<file path="src/rtl/minilab0_pkg.sv">
`default_nettype none
// ============================================================================
//  Module   : minilab0_pkg
//  Purpose  : Shared sizing constants, the controller state encoding, the
//             blank-digit constant and the seven-segment hex decoder.
//  Revision : 1.0  initial release
// ============================================================================
package minilab0_pkg;

   localparam int DEPTH      = 8;
   localparam int DATA_WIDTH = 8;
   localparam int ACC_WIDTH  = 24;

   localparam logic [6:0] HEX_BLANK = 7'h7F;

   typedef enum logic [1:0] {
      FILL = 2'd0,
      EXEC = 2'd1,
      DONE = 2'd2
   } state_t;

   // Active-low segments, bit6=g ... bit0=a.
   function automatic logic [6:0] hex_to_seg(input logic [3:0] nib);
      logic [6:0] seg;
      case (nib)
         4'h0: seg = 7'h40;
         4'h1: seg = 7'h79;
         4'h2: seg = 7'h24;
         4'h3: seg = 7'h30;
         4'h4: seg = 7'h19;
         4'h5: seg = 7'h12;
         4'h6: seg = 7'h02;
         4'h7: seg = 7'h78;
         4'h8: seg = 7'h00;
         4'h9: seg = 7'h10;
         4'hA: seg = 7'h08;
         4'hB: seg = 7'h03;
         4'hC: seg = 7'h46;
         4'hD: seg = 7'h21;
         4'hE: seg = 7'h06;
         default: seg = 7'h0E;
      endcase
      return seg;
   endfunction

endpackage
`default_nettype wire

</file>
<file path="src/rtl/minilab0_fifo.sv">
`default_nettype none
// ============================================================================
//  Module   : fifo
//  Purpose  : Show-ahead synchronous FIFO. rdata always presents the entry at
//             the read pointer. full/empty come from an occupancy counter.
//  Ports    : clk, rst_n (async, active-low)
//             wr_en/wdata : push (ignored when full)
//             rd_en       : pop  (ignored when empty; rdata is then stale)
//             rdata       : head entry
//             full, empty : occupancy flags
//  Revision : 1.0  initial release
// ============================================================================
module fifo #(
   parameter int DEPTH      = 8,
   parameter int DATA_WIDTH = 8
) (
   input  logic                  clk,
   input  logic                  rst_n,
   input  logic                  wr_en,
   input  logic                  rd_en,
   input  logic [DATA_WIDTH-1:0] wdata,
   output logic [DATA_WIDTH-1:0] rdata,
   output logic                  full,
   output logic                  empty
);

   localparam int PTR_W = (DEPTH > 1) ? $clog2(DEPTH) : 1;
   localparam int CNT_W = $clog2(DEPTH + 1);
   localparam logic [PTR_W-1:0] LAST_PTR = PTR_W'(DEPTH - 1);
   localparam logic [CNT_W-1:0] FULL_CNT = CNT_W'(DEPTH);

   logic [DATA_WIDTH-1:0] mem [DEPTH];
   logic [PTR_W-1:0]      wr_ptr;
   logic [PTR_W-1:0]      rd_ptr;
   logic [CNT_W-1:0]      count;
   logic                  do_wr;
   logic                  do_rd;

   assign full  = (count == FULL_CNT);
   assign empty = (count == '0);
   assign do_wr = wr_en && !full;
   assign do_rd = rd_en && !empty;
   assign rdata = mem[rd_ptr];

   // Storage carries no reset; only pointers and count define validity.
   always_ff @(posedge clk) begin
      if (do_wr) begin
         mem[wr_ptr] <= wdata;
      end
   end

   always_ff @(posedge clk or negedge rst_n) begin
      if (!rst_n) begin
         wr_ptr <= '0;
         rd_ptr <= '0;
         count  <= '0;
      end else begin
         if (do_wr) begin
            wr_ptr <= (wr_ptr == LAST_PTR) ? '0 : wr_ptr + 1'b1;
         end
         if (do_rd) begin
            rd_ptr <= (rd_ptr == LAST_PTR) ? '0 : rd_ptr + 1'b1;
         end
         case ({do_wr, do_rd})
            2'b10:   count <= count + 1'b1;
            2'b01:   count <= count - 1'b1;
            default: count <= count;
         endcase
      end
   end

endmodule
`default_nettype wire

</file>
<file path="src/rtl/minilab0.sv">
`default_nettype none
// ============================================================================
//  Module   : minilab0
//  Purpose  : DE1-SoC top. Self-loads two FIFOs with A=i+1 and B=i+11, then
//             drains them through a multiply-accumulate and shows the
//             accumulated dot product on HEX5..HEX0.
//  Ports    : CLOCK_50            functional clock
//             CLOCK2/3/4_50       unused
//             KEY[0]              async active-low reset; KEY[3:1] unused
//             SW[0]               display enable; SW[9:1] unused
//             LEDR                {5'b0, A empty, A full, DONE, EXEC, FILL}
//             HEX0..HEX5          active-low segment digits, HEX0 = LS nibble
//  Revision : 1.0  initial release
// ============================================================================
module minilab0 #(
   parameter int DEPTH      = minilab0_pkg::DEPTH,
   parameter int DATA_WIDTH = minilab0_pkg::DATA_WIDTH,
   parameter int ACC_WIDTH  = minilab0_pkg::ACC_WIDTH
) (
   input  logic       CLOCK_50,
   input  logic       CLOCK2_50,
   input  logic       CLOCK3_50,
   input  logic       CLOCK4_50,
   input  logic [3:0] KEY,
   input  logic [9:0] SW,
   output logic [9:0] LEDR,
   output logic [6:0] HEX0,
   output logic [6:0] HEX1,
   output logic [6:0] HEX2,
   output logic [6:0] HEX3,
   output logic [6:0] HEX4,
   output logic [6:0] HEX5
);

   import minilab0_pkg::*;

   localparam int CNT_W = (DEPTH > 1) ? $clog2(DEPTH) : 1;
   localparam logic [CNT_W-1:0] LAST_CNT = CNT_W'(DEPTH - 1);

   logic                    clk;
   logic                    rst_n;
   state_t                  state, state_nxt;
   logic [CNT_W-1:0]        cnt, cnt_nxt;
   logic [ACC_WIDTH-1:0]    acc, acc_nxt;
   logic                    wr_en, rd_en;
   logic [DATA_WIDTH-1:0]   wdata_a, wdata_b;
   logic [DATA_WIDTH-1:0]   rdata_a, rdata_b;
   logic [2*DATA_WIDTH-1:0] prod;
   logic                    a_full, a_empty, b_full, b_empty;
   logic                    show;
   logic [23:0]             disp;
   logic [6:0]              seg [6];
   logic                    unused_ok;

   assign clk   = CLOCK_50;
   assign rst_n = KEY[0];

   assign unused_ok = ^{CLOCK2_50, CLOCK3_50, CLOCK4_50, KEY[3:1], SW[9:1],
                        b_full, b_empty};

   // Operands derive from the fill counter.
   assign wdata_a = DATA_WIDTH'(cnt) + DATA_WIDTH'(1);
   assign wdata_b = DATA_WIDTH'(cnt) + DATA_WIDTH'(11);
   assign prod    = rdata_a * rdata_b;

   fifo #(.DEPTH(DEPTH), .DATA_WIDTH(DATA_WIDTH)) u_fifo_a (
      .clk   (clk),
      .rst_n (rst_n),
      .wr_en (wr_en),
      .rd_en (rd_en),
      .wdata (wdata_a),
      .rdata (rdata_a),
      .full  (a_full),
      .empty (a_empty)
   );

   fifo #(.DEPTH(DEPTH), .DATA_WIDTH(DATA_WIDTH)) u_fifo_b (
      .clk   (clk),
      .rst_n (rst_n),
      .wr_en (wr_en),
      .rd_en (rd_en),
      .wdata (wdata_b),
      .rdata (rdata_b),
      .full  (b_full),
      .empty (b_empty)
   );

   always_ff @(posedge clk or negedge rst_n) begin
      if (!rst_n) begin
         state <= FILL;
         cnt   <= '0;
         acc   <= '0;
      end else begin
         state <= state_nxt;
         cnt   <= cnt_nxt;
         acc   <= acc_nxt;
      end
   end

   // The same counter paces both the fill and the drain phases.
   always_comb begin
      state_nxt = state;
      cnt_nxt   = cnt;
      acc_nxt   = acc;
      wr_en     = 1'b0;
      rd_en     = 1'b0;
      case (state)
         FILL: begin
            wr_en = 1'b1;
            if (cnt == LAST_CNT) begin
               state_nxt = EXEC;
               cnt_nxt   = '0;
            end else begin
               cnt_nxt = cnt + 1'b1;
            end
         end
         EXEC: begin
            rd_en   = 1'b1;
            acc_nxt = acc + ACC_WIDTH'(prod);
            if (cnt == LAST_CNT) begin
               state_nxt = DONE;
               cnt_nxt   = '0;
            end else begin
               cnt_nxt = cnt + 1'b1;
            end
         end
         DONE: begin
            state_nxt = DONE;
         end
         default: begin
            state_nxt = FILL;
            cnt_nxt   = '0;
         end
      endcase
   end

   assign LEDR = {5'b0, a_empty, a_full,
                  state == DONE, state == EXEC, state == FILL};

   assign show = (state == DONE) && SW[0];
   assign disp = 24'(acc);

   for (genvar n = 0; n < 6; n++) begin : g_hex
      assign seg[n] = show ? hex_to_seg(disp[4*n +: 4]) : HEX_BLANK;
   end

   assign HEX0 = seg[0];
   assign HEX1 = seg[1];
   assign HEX2 = seg[2];
   assign HEX3 = seg[3];
   assign HEX4 = seg[4];
   assign HEX5 = seg[5];

endmodule
`default_nettype wire

</file>
<file path="config.mk">
export PLATFORM = ihp-sg13g2
export DESIGN_NAME = minilab0
export DESIGN_NICKNAME = d
export VERILOG_FILES = /design/src/rtl/minilab0_pkg.sv /design/src/rtl/minilab0_fifo.sv /design/src/rtl/minilab0.sv
export SDC_FILE = /design/constraint.sdc
export NUM_CORES = 1
export LEC_CHECK = 0
export ABC_AREA = 0
export ABC_CLOCK_PERIOD_IN_PS = 3000
export BUFFER_PORTS_ARGS = -buffer_cell sg13g2_buf_2
export CAP_MARGIN = 40
export CELL_PAD_IN_SITES_DETAIL_PLACEMENT = 1
export CELL_PAD_IN_SITES_GLOBAL_PLACEMENT = 1
export CORE_MARGIN = 24
export CORE_UTILIZATION = 47
export CTS_CLUSTER_DIAMETER = 60
export DETAILED_ROUTE_END_ITERATION = 8
export PLACE_DENSITY = 0.85
export SYNTH_ARGS = -nofsm -noshare
export SYNTH_HDL_FRONTEND = slang
export SYNTH_HIERARCHICAL = 1
export SYNTH_SLANG_ARGS = --single-unit
</file>
<file path="constraint.sdc">
create_clock -name CLOCK_50 -period 3 [get_ports CLOCK_50]
set_input_delay 0.9 -clock CLOCK_50 [delete_from_list [all_inputs] [get_ports CLOCK_50]]
set_output_delay 0.9 -clock CLOCK_50 [all_outputs]
set_load 0.01 [all_outputs]
</file>
==> Word-level counts from Yosys, hierarchy flattened <==
Memory sizes are Yosys's and may differ from the RTL's.
Cells that the tools add are included.
{ "classes": {"add_sub_neg": 12, "n_mux": 23, "n_reduce_logical": 16, "eq_ne": 15, "n_mul": 1} }
{ "op_table": {"columns": ["op", "count"], "rows": [
  ["2-to-1 mux 7 bit", 6],
  ["adder 24 x 16 -> 24 bit", 1],
  ["multiplier 8 x 8 -> 16 bit", 1],
  ["one-hot mux 4 bit (2 select lines)", 2],
  ["adder 3 x 1 -> 3 bit, second input constant", 5],
  ["== test 3 bit, second input constant", 5],
  ["2-to-1 mux 3 bit", 5],
  ["adder 4 x 1 -> 4 bit, second input constant", 2],
  ["== test 4 bit, second input constant", 2],
  ["zero test 4 bit", 2],
  ["subtractor 4 x 1 -> 4 bit, second input constant", 2],
  ["== test 2 x 1 -> 1 bit, second input constant", 3],
  ["== test 2 bit, second input constant", 3],
  ["2-to-1 mux 1 bit", 6],
  ["one-hot mux 2 bit (3 select lines)", 1],
  ["one-hot mux 3 bit (2 select lines)", 1],
  ["adder 3 x 4 -> 5 bit, second input constant", 1],
  ["logical AND 1 bit", 5],
  ["adder 3 x 1 -> 4 bit, second input constant", 1],
  ["zero test 1 bit", 4],
  ["2-to-1 mux 2 bit", 2],
  ["inequality test 2 x 1 -> 1 bit, second input constant", 2],
  ["nonzero test 2 bit", 2],
  ["zero test 2 bit", 1],
  ["2 further kinds", 2]
]} }
{ "totals": {"ff_bits": 49, "output_inout_bits": 52, "wordCells": 84, "ramBits": 72, "rom_bits": 672, "input_bits": 18, "memories": 8} }
{ "mem_list": {"columns": ["memory", "depth", "word_bits", "read_ports", "rd_ports_with_merged_regs", "wr", "line", "rtl"], "rows": [
  ["(no name shown)", 16, 7, 1, 0, 0, "minilab0_pkg.sv:25", "case (nib)"],
  ["(no name shown)", 16, 7, 1, 0, 0, "minilab0_pkg.sv:25", null],
  ["(no name shown)", 16, 7, 1, 0, 0, "minilab0_pkg.sv:25", null],
  ["(no name shown)", 16, 7, 1, 0, 0, "minilab0_pkg.sv:25", null],
  ["(no name shown)", 16, 7, 1, 0, 0, "minilab0_pkg.sv:25", null],
  ["(no name shown)", 16, 7, 1, 0, 0, "minilab0_pkg.sv:25", null],
  ["2 more memories", null, null, null, null, null, null, null]
]} }

==> Depth between registers and ports, before layout <==
Gate-level depths: netlist of run 1.
{ "depth": {"depth_word": 5, "ltp_mapped": 25} }

==> Modules after synthesis <==
Netlist of run 1, hierarchy kept.
{ "by_module_without_submodules": {"columns": ["module", "instances", "area_each_um2", "cells_per_inst", "seq_area_each_um2"], "rows": [
  ["minilab0", 1, 11281.2, 1039, 1420.7],
  ["fifo (u_fifo_b)", 1, 6392.1, 238, 3625.2],
  ["fifo (u_fifo_a)", 1, 6297.7, 232, 3625.2]
]} }

==> Least setup slack after synthesis of run 1 <==
OpenSTA, ideal clock, no wires.
{ "synth_timing": {"path_kind": "register -> register", "start": "register u_fifo_a.rd_ptr[1]", "end": "register acc[21]", "setup_ps": 128, "slack_ps": -323, "path_stages_with_launch": 22, "synth_period_minus_slack_ps": 3323, "arrival_ps": 3195, "cell_sequence": "dfrbpq_1 -> buf_4 -> buf_2 -> mux4_1 -> mux2_1 -> buf_4 -> nand2_1 -> xnor2_1 -> xnor2_1 -> xnor2_1 -> xnor2_1 -> or3_1 -> a221oi_1 -> nor2b_1 -> o21ai_1 -> a221oi_1 -> or2_1 -> buf_4 -> a221oi_1 -> nor2_2 -> nor4_2 -> xnor2_1"} }
{ "synth_via": {"elab_chain_len": 3} }
{ "synth_rtl": {"columns": ["element", "line", "rtl"], "rows": [
  ["start, declared", "minilab0_fifo.sv:34", "logic [PTR_W-1:0] rd_ptr;"],
  ["start signal, assigned", "minilab0_fifo.sv:62", "rd_ptr <= (rd_ptr == LAST_PTR) ? '0 : rd_ptr + 1'b1;"],
  ["memory read (8 x 4 bit)", null, null],
  ["via rdata_a[3]", "minilab0.sv:47", "logic [DATA_WIDTH-1:0] rdata_a, rdata_b;"],
  ["multiplier 8 x 8 -> 16 bit", "minilab0.sv:64", "assign prod = rdata_a * rdata_b;"],
  ["adder 24 x 16 -> 24 bit", "minilab0.sv:119", "acc_nxt = acc + ACC_WIDTH'(prod);"],
  ["end signal, assigned", "minilab0.sv:96", "acc <= acc_nxt;"],
  ["end, declared", "minilab0.sv:44", "logic [ACC_WIDTH-1:0] acc, acc_nxt;"]
]} }
The timed path passes the listed nets, and every way through them passes these cells.
A chain may end at the register's enable or synchronous reset.

==> Final worst setup path of run 1 <==
{ "layout_timing": {"start": "register u_fifo_a.rd_ptr[1]", "end": "register acc[17]"} }
Same word-level chain as after synthesis.

==> flow_results.org, run 1 <==
** Run status
- Result of the run :: finished, violations left
- Violations in the final reports :: fanout limit, setup timing

** Die
- The initial utilization of the core area, before any placement, comes to 47.63%.
- Boundary Pins :: 70
- Number of cell rows :: 59
- The flow inserted 0 tap cells.
- The floorplan step defined a core boundary enclosing 50310 um^2.
- Die H :: ~270 um
- The floorplan step defined a die boundary enclosing 74970 um^2.
- The die is 273.8 um wide.

** Cells and area
- Counting the fill cells in the layout gives 3456.
- Number of standard cells in the final layout excluding fillers :: between 2000 and 2500
- Post-synthesis to final-layout area growth :: 27.29%
- Fraction of layout cells with a size suffix above 1 :: 11.68%
- Once layout is complete, the utilization of the core stands at 60.63%.
- Post-layout nets :: 2180
- Number of antenna diodes :: 0

** Timing
- In the post-route analysis, the smallest setup slack over all paths is -0.8080 ns.
- Final Slew Violations :: 0
- The number of hold violations in the final report is 0.
- After layout, the minimum clock period comes to 3.808 ns.
- Setup violations remaining at the end of the flow were counted as 17.
- For the pin with the worst max-slew slack, the measured transition is 0.9884 ns.
- Static timing analysis puts the maximum clock frequency at ~260 MHz.
- In the finished design, the share of the clock period the worst path needs comes to 126.9%.
- Clock skew on the completed layout was measured at 0.01335 ns.
- Slew Limit Headroom :: 60.58%
- Setup repair after global routing could not meet its margin everywhere.
- Pins over their fanout limit :: 1

** Worst setup path
- The worst register-to-register path has a depth of 26.
- Counting buffers and inverters, the worst setup path is 26 cells deep.
- CP arrival :: a little over 4 ns
- The critical path contains buffers and inverters numbering 9 combined.
- For this run, the slowest stage of the critical path takes 0.25 ns.
- Kind of capture point of the worst setup path :: register
- Gate family responsible for the most delay along the worst path :: buffers and inverters
- Maximum fanout along the worst path :: 7
- The critical path in this run is classified as register to register.
- Slowest cell on the critical path :: mux4_1
- The worst register-to-register path ends at acc[17].
- Critical path startpoint category :: register
- The startpoint identified for the worst register-to-register timing path is u_fifo_a/rd_ptr[1].
- Crit path required time :: approximately 3.3 ns
- The cell that appears most often on the critical path is buf_2.
- Across all register-to-register paths, the minimum setup slack is -0.81 ns.

** Clocking
- Clock sink count :: 177
- The H-tree generated during clock tree synthesis spans 5 levels.
- Post-CTS clock slew at the launch and capture registers of the worst setup and hold paths :: 0.03 ns
- For the worst-skew pair, the clock arrives at the later sink with an insertion delay of 0.39 ns.
- Buffers from clock root to sink, at most :: 3
- Buffers inserted to repair hold after CTS numbered 0.
- TritonCTS built the clock tree.
- Counting the buffers created by CTS gives 49.
- Clk Tree Root Cell :: buf_8

** Route
- Antenna viol nets, final :: 0
- Wires add up to 79460 um.
- Detailed routing inserted a total of 14830 vias.
- Number of remaining DRC errors :: 0
- After detailed routing, the average wire length per cell comes to 36.53 um.
- Via density per instance :: approximately 6.8
- The first routing iteration left 1334 violations.
- Number of iterations in the first detailed-routing pass :: 5

** Global route
- Entering global routing, the biggest net connects 17 pins.
- The first global-routing pass estimated 109600 um of wire.
- The number of antenna violations at the first check in global routing is 0.
- Sum of overflow across all layers after global routing :: 0
- The number of global-route vias before repair is 14040.
- All-layer global routing usage :: 12.50%

** Flow run
- Max-cap check violation count :: 0

** Min path
- Hold/Removal Path Class :: register to register
- For hold timing, the worst endpoint is acc[23].
- Start point of the worst min-delay path :: acc[23]
- Worst hold path stage count :: 1

** Placement
- Last weighted congestion value of the routability-driven placer :: 0.4993
- HPWL reported at the end of detailed placement :: 43940 um
- Number of instances in the placed design :: 2043
- Worst slack at placement :: -0.4703 ns
- Buffers on Ports :: 49

** Synth
- During synthesis, Yosys emitted a total of 5 warnings.
- Number of instances in the synthesized netlist :: between 1500 and 2000
- In this run the cell area of the synthesized design comes to 23970 um^2.
- Per-instance average area after synthesis :: 15.89 um^2

** Pwr
- Total power for the finished layout comes to approximately 0.0091 W.
- Dividing total power by cell area gives a power density of 297.8 nW/um^2.
- Share of power burned in the clock network :: 28.2%
- Summed over all nets, the switching power comes to 0.002882 W.
- Combinational cells account for 34.7% of the total power.
- Max IR drop VDD :: 8.970 mV
- Internal cell power :: 0.006200 W
- P_leak :: ~1200 nW
- Net switching is 31.73% of the power.
- Reg power frac :: between 30% and 40%
registers in the layout, summed over array words and instances (netlist names):
name	count
u_fifo_a/count	4
u_fifo_b/wr_ptr	3
u_fifo_a/mem	64
u_fifo_b/count	4
u_fifo_b/mem	64
u_fifo_a/wr_ptr	3
state	2
u_fifo_a/rd_ptr	3
cnt	3
u_fifo_b/rd_ptr	3
acc	24
worst reg2reg max path, stage by stage (launching register included):
cell and delay, ns:
dfrbpq_2 0.24, buf_8 0.13, mux4_1 0.25, mux2_2 0.23, buf_2 0.11, a22oi_1 0.12
o21ai_1 0.14, xnor2_1 0.13, buf_2 0.13, buf_1 0.10, xor2_1 0.14, buf_2 0.12
nor3_1 0.07, nor4_2 0.19, nand2_2 0.13, a21o_1 0.15, o21ai_1 0.16, buf_2 0.14
a221oi_1 0.10, buf_2 0.12, or2_1 0.12, a221oi_1 0.17, buf_2 0.14, nor2_2 0.08
buf_1 0.09, nor3_2 0.07, xor2_1 0.11
placed cells by master, fill, tap and decap left out, drive strengths merged, types with 10 or more instances in the layout:
master,instances
inv,56
nor3,42
and2,45
o21ai,133
nand2,162
tiehi,128
mux2,154
xor2,39
nor2b,27
buf,604
nor4,15
nand2b,33
or2,24
xnor2,121
a221oi,16
nor2,91
nand3,32
and3,10
tielo,61
mux4,33
a21oi,92
a22oi,21
nand4,17
a21o,20
dfrbpq,177
per-stage QoR:
| stage | setup TNS (ns) | cell area (um^2) | hold WS, ns |
|---|---|---|---|
| detailed placement | -5.695 | 28090 | 0.2882 |
| global placement | -3.254 | 28090 | 0.2723 |
| CTS | -4.656 | 30160 | 0.2992 |
| finish | -11.17 | 30510 | 0.2810 |
| floorplan | -0.6193 | 25390 | 0.2705 |
| global route | -14.00 | 30510 | 0.3064 |
what timing repair did:
| item | CTS | global route |
|---|---|---|
| resized for setup | 47 | 23 |
| setup buffers | 39 | 32 |
| endpoints found under the setup margin | 16 | 21 |
| pin swaps | 64 | 41 |
how the worst max path moves through the flow:
stage                                   from  endpoint  slack, ns
after floorplan           u_fifo_b/rd_ptr[1]   acc[23]      -0.11
after global placement    u_fifo_a/rd_ptr[1]   acc[14]      -0.31
after detailed placement  u_fifo_a/rd_ptr[1]   acc[14]      -0.47
after CTS                 u_fifo_a/rd_ptr[1]   acc[20]      -0.42
after global routing      u_fifo_a/rd_ptr[1]   acc[17]      -0.99
final                     u_fifo_a/rd_ptr[1]   acc[17]      -0.81
power groups by stage:
stage | logic (W) | clock network (W) | registers [W]
floorplan | 0.00189 | 0 | 0.00331
global placement | 0.00264 | 0 | 0.00338
detailed placement | 0.00278 | 0 | 0.00339
CTS | 0.00294 | 0.00249 | 0.00336
global route | 0.00343 | 0.00266 | 0.00338
finish | 0.00315 | 0.00256 | 0.00337
metal layers:
metal	routed length, um	up-vias	track usage, %
Metal1	-	6508	-
Metal3	27060	1077	15.10
Metal4	10760	19	2.374
Metal5	35	-	0
Metal2	41600	7221	34.89
layout make-up:
cell class                      count  area [um^2]  area share [%]
Sequential cell                   177         8678           28.45
Tie cell                          189         1372           4.496
Clock buffer                       49         1504           4.930
Timing Repair Buffer              555         4759           15.60
Multi-Input combinational cell   1149        13880           45.51
Inverter                           41        228.6          0.7494
Clock inverter                     15        81.65          0.2676
(Power assumes the default switching activity.)
==> inputs of run 2 (changes only) <==
--- a/config.mk
+++ b/config.mk
@@ -6,7 +6,7 @@
 export NUM_CORES = 1
 export LEC_CHECK = 0
 export ABC_AREA = 0
-export ABC_CLOCK_PERIOD_IN_PS = 3000
+export ABC_CLOCK_PERIOD_IN_PS = 3200
 export BUFFER_PORTS_ARGS = -buffer_cell sg13g2_buf_2
 export CAP_MARGIN = 40
 export CELL_PAD_IN_SITES_DETAIL_PLACEMENT = 1
==> constraint.sdc (replaced) <==
create_clock -name CLOCK_50 -period 3.2 [get_ports CLOCK_50]
set_input_delay 0.96 -clock CLOCK_50 [delete_from_list [all_inputs] [get_ports CLOCK_50]]
set_output_delay 0.96 -clock CLOCK_50 [all_outputs]
set_load 0.01 [all_outputs]
==> run 2 against run 1 <==
  * The run still ends with fanout limit, setup timing unresolved
  * Critical path depth unchanged
  * Global-route usage decreased by 2.0 points
  * Worst setup slack improved by 0.54 ns
  * First-iteration DRC count decreased by 32%
  * Routed wire length shrank 15%
  * Sequential power down 5.9%
  * Die area unchanged
  * Register-to-register slack improved by 0.54 ns
  * Design area fell by 3.0%
  * Highest routed layer is now Metal4
==> flow_results.org, run 2 (synthesized netlist as in run 1, its figures left out) <==
** Run status
- Result of the run :: finished, violations left
- Violations in the final reports :: fanout limit, setup timing

** Pwr
- The internal power summed over all cells was 0.005780 W (-6.8%).
- The relative contribution of the clock network to total power was 28.5% (+0.3 points).
- Max IR drop VDD :: 6.404 mV (-29%)
- Share of total power in combinational logic :: 33.2% (-1.5 points)
- The net switching power figure is 0.002491 W (-14%).
- The reported leakage power was 1247 nW (+6.5%).
- Switching part of the total :: 30.11% (-1.6 points)
- The part of the power in registers came to 38.3% (+1.2 points).
- The power density relative to cell area was 279.6 nW/um^2 (-6.1%).

** Timing
- Post-layout min period :: 3.472 ns (-0.3357 ns)
- Slew at the pin closest to its max-slew limit :: 0.8489 ns (-0.1396 ns)
- Unrepaired setup endpoints after global routing :: true
- Slew Limit Headroom :: 66.15% (+5.6 points)
- Final-report setup violation count :: 13 (-4)
- Pins over their fanout limit :: 1 (unchanged)
- Highest achievable clock rate :: 288.0 MHz (+9.7%)
- Worst setup skew after layout :: 0.01212 ns (-0.001227 ns)
- The smallest setup slack after layout is -0.2722 ns (+0.5357 ns).
- Final-report hold violation count :: 0 (unchanged)
- The final cycle utilization of the critical path is 108.5% (-18 points).
- The number of slew-limit violations in the final report came to 0 (unchanged).

** Route
- The routed via count came to 13400 (-9.6%).
- The overall routed net length is 67440 um (-15%).
- The first-pass iteration count of the detailed router came to 5 (unchanged).
- The number of violations reported at the end of detailed-routing iteration 0 is 911 (-32%).
- The remaining antenna violation count after routing is 0 (unchanged).
- The vias per cell came to 6.508 (-4.5%).
- Average routed wire per standard cell :: 32.75 um (-10%)
- The final routed DRC violation total was 0 (unchanged).

** Worst setup path
- Kind of capture point of the worst setup path :: register
- CP arrival :: 3.72 ns (-0.34 ns)
- The critical-path maximum fanout was 8 (+1).
- The number of buffer and inverter stages on the critical path came to 9 (unchanged).
- The worst setup path is of the register to register kind.
- Broken down by cell family, the worst path's largest delay share belongs to buffers and inverters.
- Slowest cell on the critical path :: nand4_1
- Critical path startpoint category :: register
- CP max stage delay :: 0.24 ns (about the same)
- The data required time at the worst endpoint was 3.45 ns (+0.19 ns).

** Placement
- Buffers on Ports :: 49 (unchanged)
- The post-detailed-placement cell area came to 27260 um^2 (-3.0%).
- The number of placed cells counting well taps was 1936 (-5.2%).
- The HPWL after detailed placement came to 40530 um (-7.8%).
- Last weighted congestion value of the routability-driven placer :: 0.5019 (+0.52%)

** Clocking
- TritonCTS built the clock tree.
- The clock latency at the later pin of the worst-skew pair is 0.39 ns (about the same).
- Number of buffers inserted for hold repair after clock tree synthesis :: 0 (unchanged)
- The clock tree buffer depth is 3 (unchanged).
- The clock net sink count is 177 (unchanged).
- Inserted Clock Buffers :: 49 (unchanged)
- Post-CTS clock slew at the launch and capture registers of the worst setup and hold paths :: 0.04 ns (about the same)
- Clk Tree Root Cell :: buf_8
- The depth of the CTS H-tree was 5 (unchanged).

** Cells and area
- Core Util, Final :: 58.81% (-1.8 points)
- The layout net count was 2064 (-5.3%).
- From synthesis to final layout, the design area changed by 23.46%.
- The fraction of layout instances using a drive strength above 1 was 11.56% (-0.12 points).
- Leaving out fill and tap cells, the most frequent cell in the layout is buf_1.
- Registers with the most flip-flops :: u_fifo_a/mem (64), u_fifo_b/mem (64), acc (24)
- The final design area excluding fillers came to 29590 um^2 (-3.0%).
- Number of antenna diodes :: 0 (unchanged)
- In the layout the commonest cells are buf_1, dfrbpq_1, nand2_1, mux2_1, o21ai_1.
- The final cell count without fillers was 2059 (-5.3%).

** Global route
- Number of antenna violations at the first check in global routing :: 0 (unchanged)
- The number of global-route vias before repair was 12990 (-7.5%).
- The maximum number of pins on one net before global-route repair is 17 (unchanged).
- The combined global-route utilization of all metal layers was 10.49% (-2.0 points).
- Wire length of the first global-routing pass :: 94410 um (-14%)
- The total congestion overflow after global routing came to 0 (unchanged).

** Die
- DIE WIDTH :: 273.8 um (unchanged)
- Die footprint :: 74970 um^2 (unchanged)
- The number of top-level design ports was 70 (unchanged).
- Die H :: 273.8 um (unchanged)
- Floorplan Core Area :: 50310 um^2 (unchanged)
- The number of tap instances came to 0 (unchanged).
- Starting utilization of the core area :: 47.63% (unchanged)
- Number of cell rows :: 59 (unchanged)

** Min path
- Hold/Removal Path Class :: register to register

** Flow run
- Max-cap check violation count :: 0 (unchanged)
run 2: changes by cell type in the layout (fill, tap and decap cells not counted), moves of 2 or more:
cell and delta:
a21oi_1 +4, a21oi_2 -4, buf_1 -105, buf_2 -8
buf_4 -2, dfrbpq_1 +2, dfrbpq_2 -2, mux2_1 -2
mux2_2 +2, nor2_1 +3, nor2_2 -3
run 2: area by class of cell:
| cell class | instances | area, um^2 |
|---|---|---|
| Multi-Input combinational cell | 1149 | 13850 |
| Fill cell | 3442 | 20720 |
| Clock inverter | 15 | 81.65 |
| Clock buffer | 49 | 1504 |
| Timing Repair Buffer | 439 | 3872 |
| Inverter | 41 | 230.4 |
| Tie cell | 189 | 1372 |
| Sequential cell | 177 | 8675 |
run 2: power by group through the flow:
stage          registers, W  logic (W)  clock network, W
2_1_floorplan       0.00310    0.00177                 0
3_3_place_gp        0.00319    0.00240                 0
3_5_place_dp        0.00319    0.00251                 0
4_1_cts             0.00317    0.00255           0.00231
5_1_grt             0.00318    0.00302           0.00245
6_report            0.00317    0.00275           0.00236
run 2: repair_timing:
item,CTS,global route
endpoints found under the hold margin,0,0
resized for setup,20,45
setup buffers,17,46
pin swaps,27,41
setup endpoints to repair,12,15
run 2: path summary, 6_finish.rpt:
kind                                         start           endpoint  slack (ns)  cells past startpoint
worst max-delay path            u_fifo_b/rd_ptr[1]            acc[15]       -0.27                     26
worst min-delay path                       acc[23]            acc[23]        0.29                      1
worst max register to register  u_fifo_b/rd_ptr[1]            acc[15]       -0.27                     26
worst min register to register             acc[23]            acc[23]        0.29                      1
max in group asynchronous                   KEY[0]  u_fifo_a/count[3]        1.68                      4
min in group asynchronous                   KEY[0]            acc[15]        0.78                      1
run 2: metrics by stage:
step	worst slack, ns	hold slack, ns	setup TNS [ns]	total power (W)
floorplan	0.02597	0.2705	0	0.004876
global placement	0.02094	0.2717	0	0.005587
detailed placement	-0.09331	0.2826	-0.6652	0.005703
CTS	-0.02794	0.2939	-0.06161	0.008027
global route	-0.5286	0.3134	-5.858	0.008657
finish	-0.2722	0.2947	-2.417	0.008272
run 2: layer usage:
layer / part of all wire, % / wire, um / vias to the layer above / global-route usage [%]
Metal5: 0 / 0 / - / 0
Metal4: 7.8 / 5230 / 0 / 0.6203
Metal3: 36 / 24050 / 663 / 13.81
Metal2: 57 / 38160 / 6455 / 29.21
Metal1: - / - / 6282 / -
